===== config.mk =====
export PLATFORM = ihp-sg13g2
export DESIGN_NAME = reg_writeback
export DESIGN_NICKNAME = d
export VERILOG_FILES = /design/src/rtl/reg_writeback.sv
export SDC_FILE = /design/constraint.sdc
export NUM_CORES = 1
export LEC_CHECK = 0
export ABC_CLOCK_PERIOD_IN_PS = 1600
export BUFFER_PORTS_ARGS = -buffer_cell sg13g2_buf_4
export CORE_MARGIN = 20
export CORE_UTILIZATION = 30
export CTS_CLUSTER_DIAMETER = 150
export CTS_CLUSTER_SIZE = 8
export DETAILED_ROUTE_END_ITERATION = 10
export SYNTH_ARGS = -nofsm -noshare
export SYNTH_HDL_FRONTEND = slang
export SYNTH_SLANG_ARGS = --single-unit

===== constraint.sdc =====
create_clock -name clk -period 1.6 [get_ports clk]
set_input_delay 0.48 -clock clk [delete_from_list [all_inputs] [get_ports clk]]
set_output_delay 0.48 -clock clk [all_outputs]
set_load 0.05 [all_outputs]

===== src/rtl/reg_writeback.sv =====
// reg_writeback: write-side sequencer for the 8x8-bit register file.
// Buffers execution results in a DEPTH-entry circular FIFO and drains one
// write per clock into a registered enable/address/data write port.
// Also answers pending-write lookups for two decode read ports.
// Optional feature macro: WB_FORWARD_EN (builds the youngest-value bypass mux).
module reg_writeback #(
   parameter int DEPTH = 4
) (
   input  logic       clk,
   input  logic       rst,
   input  logic       flush,
   input  logic       res_valid,
   output logic       res_ready,
   input  logic [2:0] res_addr,
   input  logic [7:0] res_data,
   input  logic       wr_stall,
   output logic       reg_en,
   output logic [2:0] wr_addr,
   output logic [7:0] data,
   input  logic [2:0] rd_addr1,
   input  logic [2:0] rd_addr2,
   output logic       hit1,
   output logic       hit2,
   output logic [7:0] fwd_data1,
   output logic [7:0] fwd_data2
);

   localparam int AW = (DEPTH > 1) ? $clog2(DEPTH) : 1;
   localparam logic [AW:0] FULL = (AW+1)'(DEPTH);

   typedef struct packed {
      logic [2:0] addr;
      logic [7:0] data;
   } wb_ent_t;

   wb_ent_t       fifo [DEPTH];
   logic [AW-1:0] wr_ptr, rd_ptr;
   logic [AW:0]   count;
   logic          push, pop;

   // Ready depends only on registered occupancy plus flush/reset, never on
   // the stall input, so the producer sees no combinational loop.
   assign res_ready = (count != FULL) && !flush && rst;
   assign push      = res_valid && res_ready;
   assign pop       = (count != '0) && !wr_stall && !flush;

   // Payload storage; entries are only ever read while counted valid.
   always_ff @(posedge clk) begin
      if (push) fifo[wr_ptr] <= {res_addr, res_data};
   end

   // Pointers, occupancy and the registered write port.
   always_ff @(posedge clk or negedge rst) begin
      if (!rst) begin
         wr_ptr  <= '0;
         rd_ptr  <= '0;
         count   <= '0;
         reg_en  <= 1'b0;
         wr_addr <= '0;
         data    <= '0;
      end else if (flush) begin
         wr_ptr  <= '0;
         rd_ptr  <= '0;
         count   <= '0;
         reg_en  <= 1'b0;
      end else begin
         reg_en <= pop;
         if (pop) begin
            wr_addr <= fifo[rd_ptr].addr;
            data    <= fifo[rd_ptr].data;
            rd_ptr  <= rd_ptr + 1'b1;
         end
         if (push) wr_ptr <= wr_ptr + 1'b1;
         case ({push, pop})
            2'b10:   count <= count + 1'b1;
            2'b01:   count <= count - 1'b1;
            default: count <= count;
         endcase
      end
   end

   logic [1:0][2:0] rd_v;
   logic [1:0]      hit_v;
   assign rd_v = {rd_addr2, rd_addr1};

`ifdef WB_FORWARD_EN
   logic [1:0][7:0] fwd_v;
`endif

   // Hazard lookup: start from the output stage, then walk FIFO entries
   // oldest to newest so the youngest match is the one left standing.
   always_comb begin
      hit_v = '0;
`ifdef WB_FORWARD_EN
      fwd_v = '0;
`endif
      for (int p = 0; p < 2; p++) begin
         if (reg_en && (wr_addr == rd_v[p])) begin
            hit_v[p] = 1'b1;
`ifdef WB_FORWARD_EN
            fwd_v[p] = data;
`endif
         end
         for (int i = 0; i < DEPTH; i++) begin
            if (((AW+1)'(i) < count) &&
                (fifo[rd_ptr + AW'(i)].addr == rd_v[p])) begin
               hit_v[p] = 1'b1;
`ifdef WB_FORWARD_EN
               fwd_v[p] = fifo[rd_ptr + AW'(i)].data;
`endif
            end
         end
      end
   end

   assign hit1 = hit_v[0];
   assign hit2 = hit_v[1];

`ifdef WB_FORWARD_EN
   assign fwd_data1 = fwd_v[0];
   assign fwd_data2 = fwd_v[1];
`else
   assign fwd_data1 = 8'h00;
   assign fwd_data2 = 8'h00;
`endif

endmodule


==> results.ini, run 1 <==
[run_status]
outcome = finished, violations left
violations = fanout limit, setup timing

[finish]
fin_area_um2 = 8000
ff_latch_area_um2 = 3090
nets = 396
multi_input_area_um2 = 2750
diodes = 0
areaGrowthSynthToFinish_pct = 30.0
layout_commonest_cell = dfrbpq_1
drive_gt1_frac = 0.178
mostFrequentLayoutCells = dfrbpq_1, mux2_1, tiehi, buf_1, buf_4
fill_cells = 1196
fin_cells = 387

[grt]
grt_max_degree = 17
grt_usage = 0.0466
antenna_found_initial = 0
overflow = 0
grt_pass1_wl_um = 17000
grt_pass1_vias = 2379

[logic_synthesis]
synth_warnings = 1
synth_area_leaders = dfrbpq_1, mux2_1, mux4_1
synth.top_cell.area_share = 0.502
synthCells = 254
synth-seq-area-share = 0.502
syn_area_per_cell_um2 = 24.2
syn_area_um2 = 6150
ys_types = 31
synth_seq_cells = 63
yosys.area.top_type = dfrbpq_1

[setup_path]
crit_slowest_cell = dfrbpq_2
start_kind = flop
critPathBufInv = 2
path_delay_family = buffers and inverters
cp_common_cell = buf_4
cp-end-kind = output pin
slowest_delay_ps = 270
crit_type = flop to output pin
crit_chain = buf_4 -> mux4_1 -> xor2_1 -> nor4_1 -> a21oi_1 -> nand4_1 -> buf_4
cp.required_ps = 1120
cp_num_cells = 7
critPathArrivalTime_ps = 1430
worst-r2r-cell-count = 7
crit_path_max_fanout = 8

[clock_tree]
numCtsBuffers = 17
htreeDepth = 4
clk_path_buf_depth = 2
cts_sinks = 63
path_clk_slew_ps = 30
postCtsHoldBufs = 0
clk_latency_ps = 290
root_buffer = buf_8
cts_tree = built

[floorplan]
die_h_um = 183
die_area_um2 = 33500
rows = 37
start_util = 0.308
die_x_um = 183
tapCellCount = 0
ios = 53
coreArea_um2 = 19900

[timing]
fmax_ghz = 0.524
slew_violations = 0
tns_ps = -610
worst_pin_slew_ps = 297
clock_skew_ps = 4.06
setup_viol = 2
drv_fanout = 1
final-hold-violation-count = 0
rsz0062_at_grt = true
timing.final.crit_share = 1.19
max-slew-margin-rel = 0.881
layout_min_cycle_time_ps = 1910
setup_slack_ps = -310

[detailed_routing]
wirelength_um = 11000
wl_metal4_um = 19
drtIter0Drc = 39
drc = 0
vias = 2113
wl_metal2_um = 5920
ant_nets = 0
drt_pass1_iterations = 4
wl_per_cell_um = 28.4
avgViaCountPerCell = 5.46
route.metal3.wl_um = 5050

[run]
drv_cap = 0

[power]
p_total_w = 0.00588
p_per_area_nw_per_um2 = 736
ir_drop_v = 0.00711
leakage_nw = 803

[placed_design]
gp_congestion = 0.509
hpwl_um = 8570
dp.cells = 352
dpl_cell_area_um2 = 7100
portBuffers = 36

[worst_hold_path]
hold_depth = 1
hp-class = flop to flop

## power breakdown
part	internal [W]	total [W]	switching (W)
registers	0.00252	0.00265	0.000137
logic	0.000510	0.00103	0.000521
clock network	0.00159	0.00220	0.000607
## final timing paths
check | from | end | slack, ps
max in group asynchronous | rst | data[4]$_DFFE_PN0P_ | 610
worst min register to register | fifo[0][7]$_DFFE_PP_ | fifo[0][7]$_DFFE_PP_ | 320
worst max-delay path | rd_ptr[1]$_DFFE_PN0P_ | hit2 | -310
worst min-delay path | fifo[0][7]$_DFFE_PP_ | fifo[0][7]$_DFFE_PP_ | 320
worst max register to register | count[2]$_DFFE_PN0P_ | fifo[2][2]$_DFFE_PP_ | 260
min in group asynchronous | rst | wr_addr[2]$_DFFE_PN0P_ | 410
## through the flow
| stage | worst slack, ps | hold slack [ps] | utilization |
|---|---|---|---|
| 3_3_place_gp | -9.80 | 308 | 0.356 |
| 6_report | -310 | 316 | 0.401 |
| 2_1_floorplan | -145 | 299 | - |
| 3_5_place_dp | -35.3 | 310 | 0.356 |
| 4_1_cts | -323 | 319 | 0.400 |
| 5_1_grt | -390 | 328 | 0.401 |
## kinds of logic (layout without fill, tap and decap cells)
group                  Yosys count  count (layout)  synth area share
multiplexers                    75              75             0.286
flip-flops                      63              63             0.502
AND/OR/NAND/NOR                 37              37            0.0581
XOR/XNOR                        35              35            0.0826
buffers and inverters           31             106            0.0502
AO/OA/AOI/OAI                   11              11            0.0186
other                            2              60           0.00236
## what timing repair did
action	in CTS	in global routing
setup buffers	1	2
cloned	0	0
endpoints found under the setup margin	2	2
gates resized for setup	3	0
## routing by layer
layer,track usage,share of wire,vias up
Metal4,0,0.0017,0
Metal3,0.0795,0.46,6
Metal1,-,-,1177
Metal2,0.110,0.54,930
Metal5,0,0,-
## state kept, by name, summed over array words and instances (netlist names)
| name | cells |
|---|---|
| fifo | 44 |
| rd_ptr | 2 |
| data | 8 |
| wr_addr | 3 |
| wr_ptr | 2 |
| count | 3 |
| reg_en | 1 |
## worst register-to-register path: stages (launching register included)
cell and delay (ps):
dfrbpq_1 180, buf_1 150, nor2b_1 180, a21oi_2 110
and2_1 140, nand3_1 80, buf_1 190, mux2_1 200
## cell usage after synthesis
cell,count
a21o_1,1
a21oi_1,4
a21oi_2,1
a221oi_1,1
and2_1,2
and4_1,2
buf_1,17
buf_2,5
buf_4,4
buf_8,3
dfrbpq_1,63
inv_1,2
mux2_1,55
mux4_1,20
nand2_1,2
nand2b_1,1
nand3_1,3
nand3b_1,1
nand4_1,6
nor2_1,7
nor2b_1,2
nor3_1,6
nor4_1,2
o21ai_1,4
or2_1,1
or3_1,1
or4_1,1
tiehi,1
tielo,1
xnor2_1,19
xor2_1,16
## cell type report
class,count,area share
flip-flops and latches,63,0.386
multi-input cells,158,0.344
repair buffers,72,0.107
clock buffers,31,0.106
tie cells,60,0.0545
inverters,2,0.00136
clock inverters,1,0.000681
(Power assumes the default switching activity.)
==> run 2: changes to the inputs <==
CTS_BUF_LIST = sg13g2_buf_16   (was default)
==> run 2 against run 1 <==
Net effect:
- the run still ends with fanout limit, setup timing unresolved
- worst setup slack better by 88 ps
- critical path depth unchanged
- core utilization barely moved
- non-clock buffer count unchanged
- register-to-register slack barely moved
- clock skew is 1.6 ps higher
- clock power about the same
- design area hardly changed
- total power decreased by 0.43%
- highest routed layer unchanged
==> results.ini, run 2 (synthesis gave the netlist of run 1 again) <==
[run_status]
outcome = finished, violations left
violations = fanout limit, setup timing

[timing]
hold-worst-slack_ps = 316
worst_pin_slew_ps = 312
drv_fanout = 1
final-hold-violation-count = 0
rsz0062_at_grt = true
slew_violations = 0
fmax_ghz = 0.549
clock_skew_ps = 5.65
tns_ps = -435
layout_min_cycle_time_ps = 1820
setup_slack_ps = -222
max-slew-margin-rel = 0.876
timing.final.crit_share = 1.14
setup_viol = 2

[floorplan]
coreArea_um2 = 19900
die_h_um = 183
die_x_um = 183
ios = 53
die_area_um2 = 33500
tapCellCount = 0
rows = 37
start_util = 0.308

[placed_design]
dp.cells = 352
hpwl_um = 8570
gp_congestion = 0.509
portBuffers = 36
dpl_cell_area_um2 = 7100
dp_slack_ps = -35.3

[grt]
busiest_layer = Metal2
use_metal4 = 0
grt_max_degree = 17
use_metal2 = 0.110
grt_pass1_vias = 2382
grt_usage = 0.0466
overflow = 0
antenna_found_initial = 0
metal3_usage = 0.0792
grt_pass1_wl_um = 17000

[finish]
areaGrowthSynthToFinish_pct = 30.0
layout_commonest_cell = dfrbpq_1
fin_area_um2 = 7990
regMostFlops = fifo
reg_top3 = fifo x44, data x8
mostFrequentLayoutCells = dfrbpq_1, mux2_1, tiehi, buf_4, buf_1
fin_cells = 387
drive_gt1_frac = 0.178
diodes = 0
largest_reg_flops = 44
nets = 396

[setup_path]
crit_chain = buf_4 -> mux4_1 -> xor2_1 -> nor4_1 -> a21oi_1 -> nand4_1 -> buf_4
crit_slowest_cell = dfrbpq_2
crit_type = flop to output pin
slowest_delay_ps = 260
worst-r2r-cell-count = 7
r2r-start = count[0]$_DFFE_PN0P_
timing.rr.end = fifo[1][6]$_DFFE_PP_
critPathArrivalTime_ps = 1340
cp_common_cell = buf_4
cp.required_ps = 1120
start_kind = flop
regToRegSetupSlack_ps = 260
cp-end-kind = output pin
crit_path_max_fanout = 8

[clock_tree]
numCtsBuffers = 17
clk_path_buf_depth = 2
postCtsHoldBufs = 0
cts_sinks = 63
path_clk_slew_ps = 20
htreeDepth = 4
cts_tree = built
clk_latency_ps = 210
root_buffer = buf_16

[worst_hold_path]
min_to = fifo[3][5]$_DFFE_PP_
hp-class = flop to flop
hold_depth = 1
min_from = fifo[3][5]$_DFFE_PP_

[detailed_routing]
wl_per_cell_um = 28.5
ant_nets = 0
drtIter0Drc = 43
drc = 0
vias = 2126
wirelength_um = 11000
avgViaCountPerCell = 5.49
drt_pass1_iterations = 4

[run]
drv_cap = 0

[power]
p_per_area_nw_per_um2 = 733
leakage_nw = 805
ir_drop_v = 0.00783

## run 2: changes by cell type in the layout (fill, tap and decap cells not counted)
cell    change
buf_16      +1
buf_1      -14
inv_1      +14
buf_8       -1
## run 2: worst max-delay path: cells and delay by family, from the launching register on
family	cells	cell delay, ps
compound gates	1	70
xor+xnor	1	120
buf+inv	2	280
flops	1	260
mux	1	190
simple gates	2	210
## run 2: routing by layer
metal | up-vias | wire, um
Metal1 | 1175 | -
Metal2 | 942 | 5890
Metal3 | 9 | 5070
Metal4 | 0 | 56
Metal5 | - | 0
## run 2: worst max-delay path by stage
stage	depth (start not counted)	end	start	slack, ps
floorplan	6	hit1	rd_ptr[1]$_DFFE_PN0P_	-140
global placement	6	hit2	rd_addr2[1]	-10
detailed placement	7	hit2	rd_ptr[1]$_DFFE_PN0P_	-40
CTS	6	hit1	rd_ptr[1]$_DFFE_PN0P_	-240
global route	7	hit2	rd_ptr[1]$_DFFE_PN0P_	-310
finish	7	hit2	rd_ptr[1]$_DFFE_PN0P_	-220
## run 2: stage by stage
step	power, W	utilization
finish	0.00586	0.401
global route	0.00606	0.401
CTS	0.00591	0.400
detailed placement	0.00371	0.356
global placement	0.00369	0.356
floorplan	0.00336	-
## run 2: what timing repair did
action | in CTS | in global routing
setup endpoints to repair | 2 | 2
setup buffers | 1 | 2
cloned | 0 | 0
gates resized for setup | 3 | 0
endpoints found under the hold margin | 0 | 0
## run 2: power breakdown
group / internal, W / switching (W)
Combinational: 0.000510 / 0.000521
Clock: 0.00156 / 0.000614
Sequential: 0.00252 / 0.000137
Total: 0.00459 / 0.00127
## run 2: cell type report
cell class | instances | area, um2
inverter | 2 | 10.9
sequential | 63 | 3090
tie | 60 | 435
fill | 1190 | 11900
clock buffer | 17 | 771
multi-input combinational | 158 | 2750
clock inverter | 15 | 81.6
timing repair buffer | 72 | 853
==> run 3: changes to the inputs <==
ABC_AREA = 1   (was default)
==> run 3 against run 2 <==
Net effect:
- the flow still finishes with violations (fanout limit, setup timing)
- count of clock-buffer cells in the layout did not move
- hold slack lost 29 ps
- global-route usage grew 0.91 points
- synthesized cell count grew 92%
- critical path type unchanged
- highest routed layer unchanged
==> results.ini, run 3 <==
[run_status]
outcome = finished, violations left
violations = fanout limit, setup timing

[logic_synthesis]
syn_area_um2 = 6610
yosys.area_share.simple = 0.274
synth_flop_cell = dfrbpq_1
synth_seq_cells = 63
synth_comb_area_leader = simple AND/OR/NAND/NOR gates
synth_warnings = 1
synth.top_cell.area_share = 0.467
ys_types = 26
syn_area_per_cell_um2 = 13.6
muxShareOfSynthArea = 0
synth_area_leaders = dfrbpq_1, nand2_1, o21ai_1
synthCells = 487
synth-compound-area-share = 0.135
synth-xor-area-share = 0.0417
ys_top_cells_by_count = nand2_1, o21ai_1, dfrbpq_1, inv_1, nand3_1
synth_most_common_cell = nand2_1
yosys.area.top_type = dfrbpq_1
synth-seq-area-share = 0.467

[setup_path]
cp-end-kind = output pin
crit_slowest_cell = dfrbpq_2
crit_chain = buf_1 -> buf_8 -> nand2_1 -> nand3_1 -> nand2_2 -> xnor2_1 -> nor2_2 -> nand2_2 -> nor2b_2 -> nand2_2 -> buf_8
critPathArrivalTime_ps = 1350
crit_path_max_fanout = 8
path_delay_family = simple AND/OR/NAND/NOR gates
cp_common_cell = nand2_2
cp.required_ps = 1120
crit_type = flop to output pin
critPathBufInv = 3
slowest_delay_ps = 220
start_kind = flop

[finish]
mostFrequentLayoutCells = nand2_1, o21ai_1, dfrbpq_1, buf_1
drive_gt1_frac = 0.214
fill_cells = 1331
largest_reg_flops = 44
regMostFlops = fifo
diodes = 0
areaGrowthSynthToFinish_pct = 37.4
layout_commonest_cell = nand2_1
reg_top3 = fifo x44, data x8
post-route-util = 0.427
nets = 669

[timing]
drv_fanout = 1
hold-worst-slack_ps = 287
fmax_ghz = 0.547
clock_skew_ps = 15.0
timing.final.crit_share = 1.14
layout_min_cycle_time_ps = 1830
max-slew-margin-rel = 0.895
worst_pin_slew_ps = 264
tns_ps = -696
setup_slack_ps = -229
slew_violations = 0
setup_viol = 4
final-hold-violation-count = 0
rsz0062_at_grt = true

[placed_design]
gp_congestion = 0.555
portBuffers = 36
dp_slack_ps = -141
hpwl_um = 10700

[detailed_routing]
drc = 0
wirelength_um = 14700
wl_metal4_um = 599
avgViaCountPerCell = 5.39
vias = 3484
drt_pass1_iterations = 4
ant_nets = 0
route.metal3.wl_um = 6420
wl_per_cell_um = 22.7
drtIter0Drc = 81
wl_metal2_um = 7630
topRoutingLayerUsed = Metal4

[power]
p_per_area_nw_per_um2 = 784
swShare = 0.279
p_seq_frac = 0.389
ir_drop_v = 0.0141
intPower_w = 0.00513
comb_power_share = 0.319
power_frac_clock = 0.292
p_total_w = 0.00712
leakage_nw = 817
p_switching_w = 0.00199

[clock_tree]
postCtsHoldBufs = 0
numCtsBuffers = 17
htreeDepth = 4
path_clk_slew_ps = 20
clk_path_buf_depth = 2
cts_tree = built
clk_latency_ps = 220
cts_sinks = 63
root_buffer = buf_16

[grt]
grt_max_degree = 17
antenna_found_initial = 0
overflow = 0
grt_usage = 0.0557
grt_pass1_vias = 3569
grt_pass1_wl_um = 22700

[floorplan]
start_util = 0.311
rows = 38
die_x_um = 188
ios = 53
tapCellCount = 0
coreArea_um2 = 21200
die_h_um = 188
die_area_um2 = 35500

[worst_hold_path]
hp-class = flop to flop

[run]
drv_cap = 0

run 3: cell types whose count changed in the layout (fill, tap and decap cells not counted), sizes merged, moves of 3 or more:
| cell | previous run | this run |
|---|---|---|
| nand4 | 6 | 2 |
| nor2 | 7 | 21 |
| xor2 | 16 | 1 |
| o21ai | 4 | 66 |
| buf | 89 | 138 |
| mux2 | 55 | 0 |
| inv | 17 | 37 |
| nand3 | 3 | 31 |
| nand2 | 2 | 170 |
| mux4 | 20 | 0 |
| nor3 | 6 | 3 |
| a21o | 1 | 8 |
| a21oi | 5 | 21 |
run 3: worst paths after layout:
| kind | startpoint | to | slack [ps] | cells past startpoint |
|---|---|---|---|---|
| max | rd_ptr[0]$_DFFE_PN0P_ | hit2 | -230 | 11 |
| min | fifo[1][0]$_DFFE_PP_ | fifo[1][0]$_DFFE_PP_ | 290 | 2 |
| max reg2reg | rd_ptr[0]$_DFFE_PN0P_ | rd_ptr[1]$_DFFE_PN0P_ | -180 | 19 |
| min reg2reg | fifo[1][0]$_DFFE_PP_ | fifo[1][0]$_DFFE_PP_ | 290 | 2 |
| max in group asynchronous | rst | rd_ptr[0]$_DFFE_PN0P_ | 380 | 4 |
| min in group asynchronous | rst | wr_addr[0]$_DFFE_PN0P_ | 650 | 2 |
run 3: final cells by class:
class / count / area, um2 / area share
clock buffer: 17 / 771 / 0.0849
clock inverter: 1 / 5.44 / 0.000600
inverter: 36 / 214 / 0.0236
multi-input combinational: 348 / 3150 / 0.347
sequential: 63 / 3090 / 0.340
tie: 60 / 435 / 0.0480
timing repair buffer: 121 / 1410 / 0.155
run 3: cell families after synthesis:
family | Yosys count
flops | 63
xor+xnor | 19
other cells | 2
buf+inv | 74
compound gates | 95
simple gates | 234
run 3: worst min-delay path, cell delays in order, from the launching register on:
cell and delay [ps]:
dfrbpq_1 170, nand2_1 40, o21ai_1 40
run 3: per-layer routing:
layer   track usage  up-vias
Metal1            -     1852
Metal2        0.138     1553
Metal3       0.0891       79
Metal4     0.000752        0
Metal5            0        -
run 3: timing repair:
| action | CTS | global route |
|---|---|---|
| resized for setup | 37 | 36 |
| pin swaps | 10 | 20 |
| endpoints found under the setup margin | 2 | 4 |
| setup buffers | 39 | 6 |
run 3: power by group through the flow:
stage	Combinational (W)	Sequential, W	Clock [W]
after floorplan	0.000976	0.00291	0
after global routing	0.00245	0.00280	0.00217
after CTS	0.00203	0.00277	0.00210
after detailed placement	0.00166	0.00278	0
after global placement	0.00163	0.00276	0
final	0.00227	0.00277	0.00208
run 3: metrics by stage:
stage,cell area (um2),std cells
6_report,9080,646
5_1_grt,9080,646
4_1_cts,8920,648
3_5_place_dp,7690,592
3_3_place_gp,7690,592
2_1_floorplan,7040,545
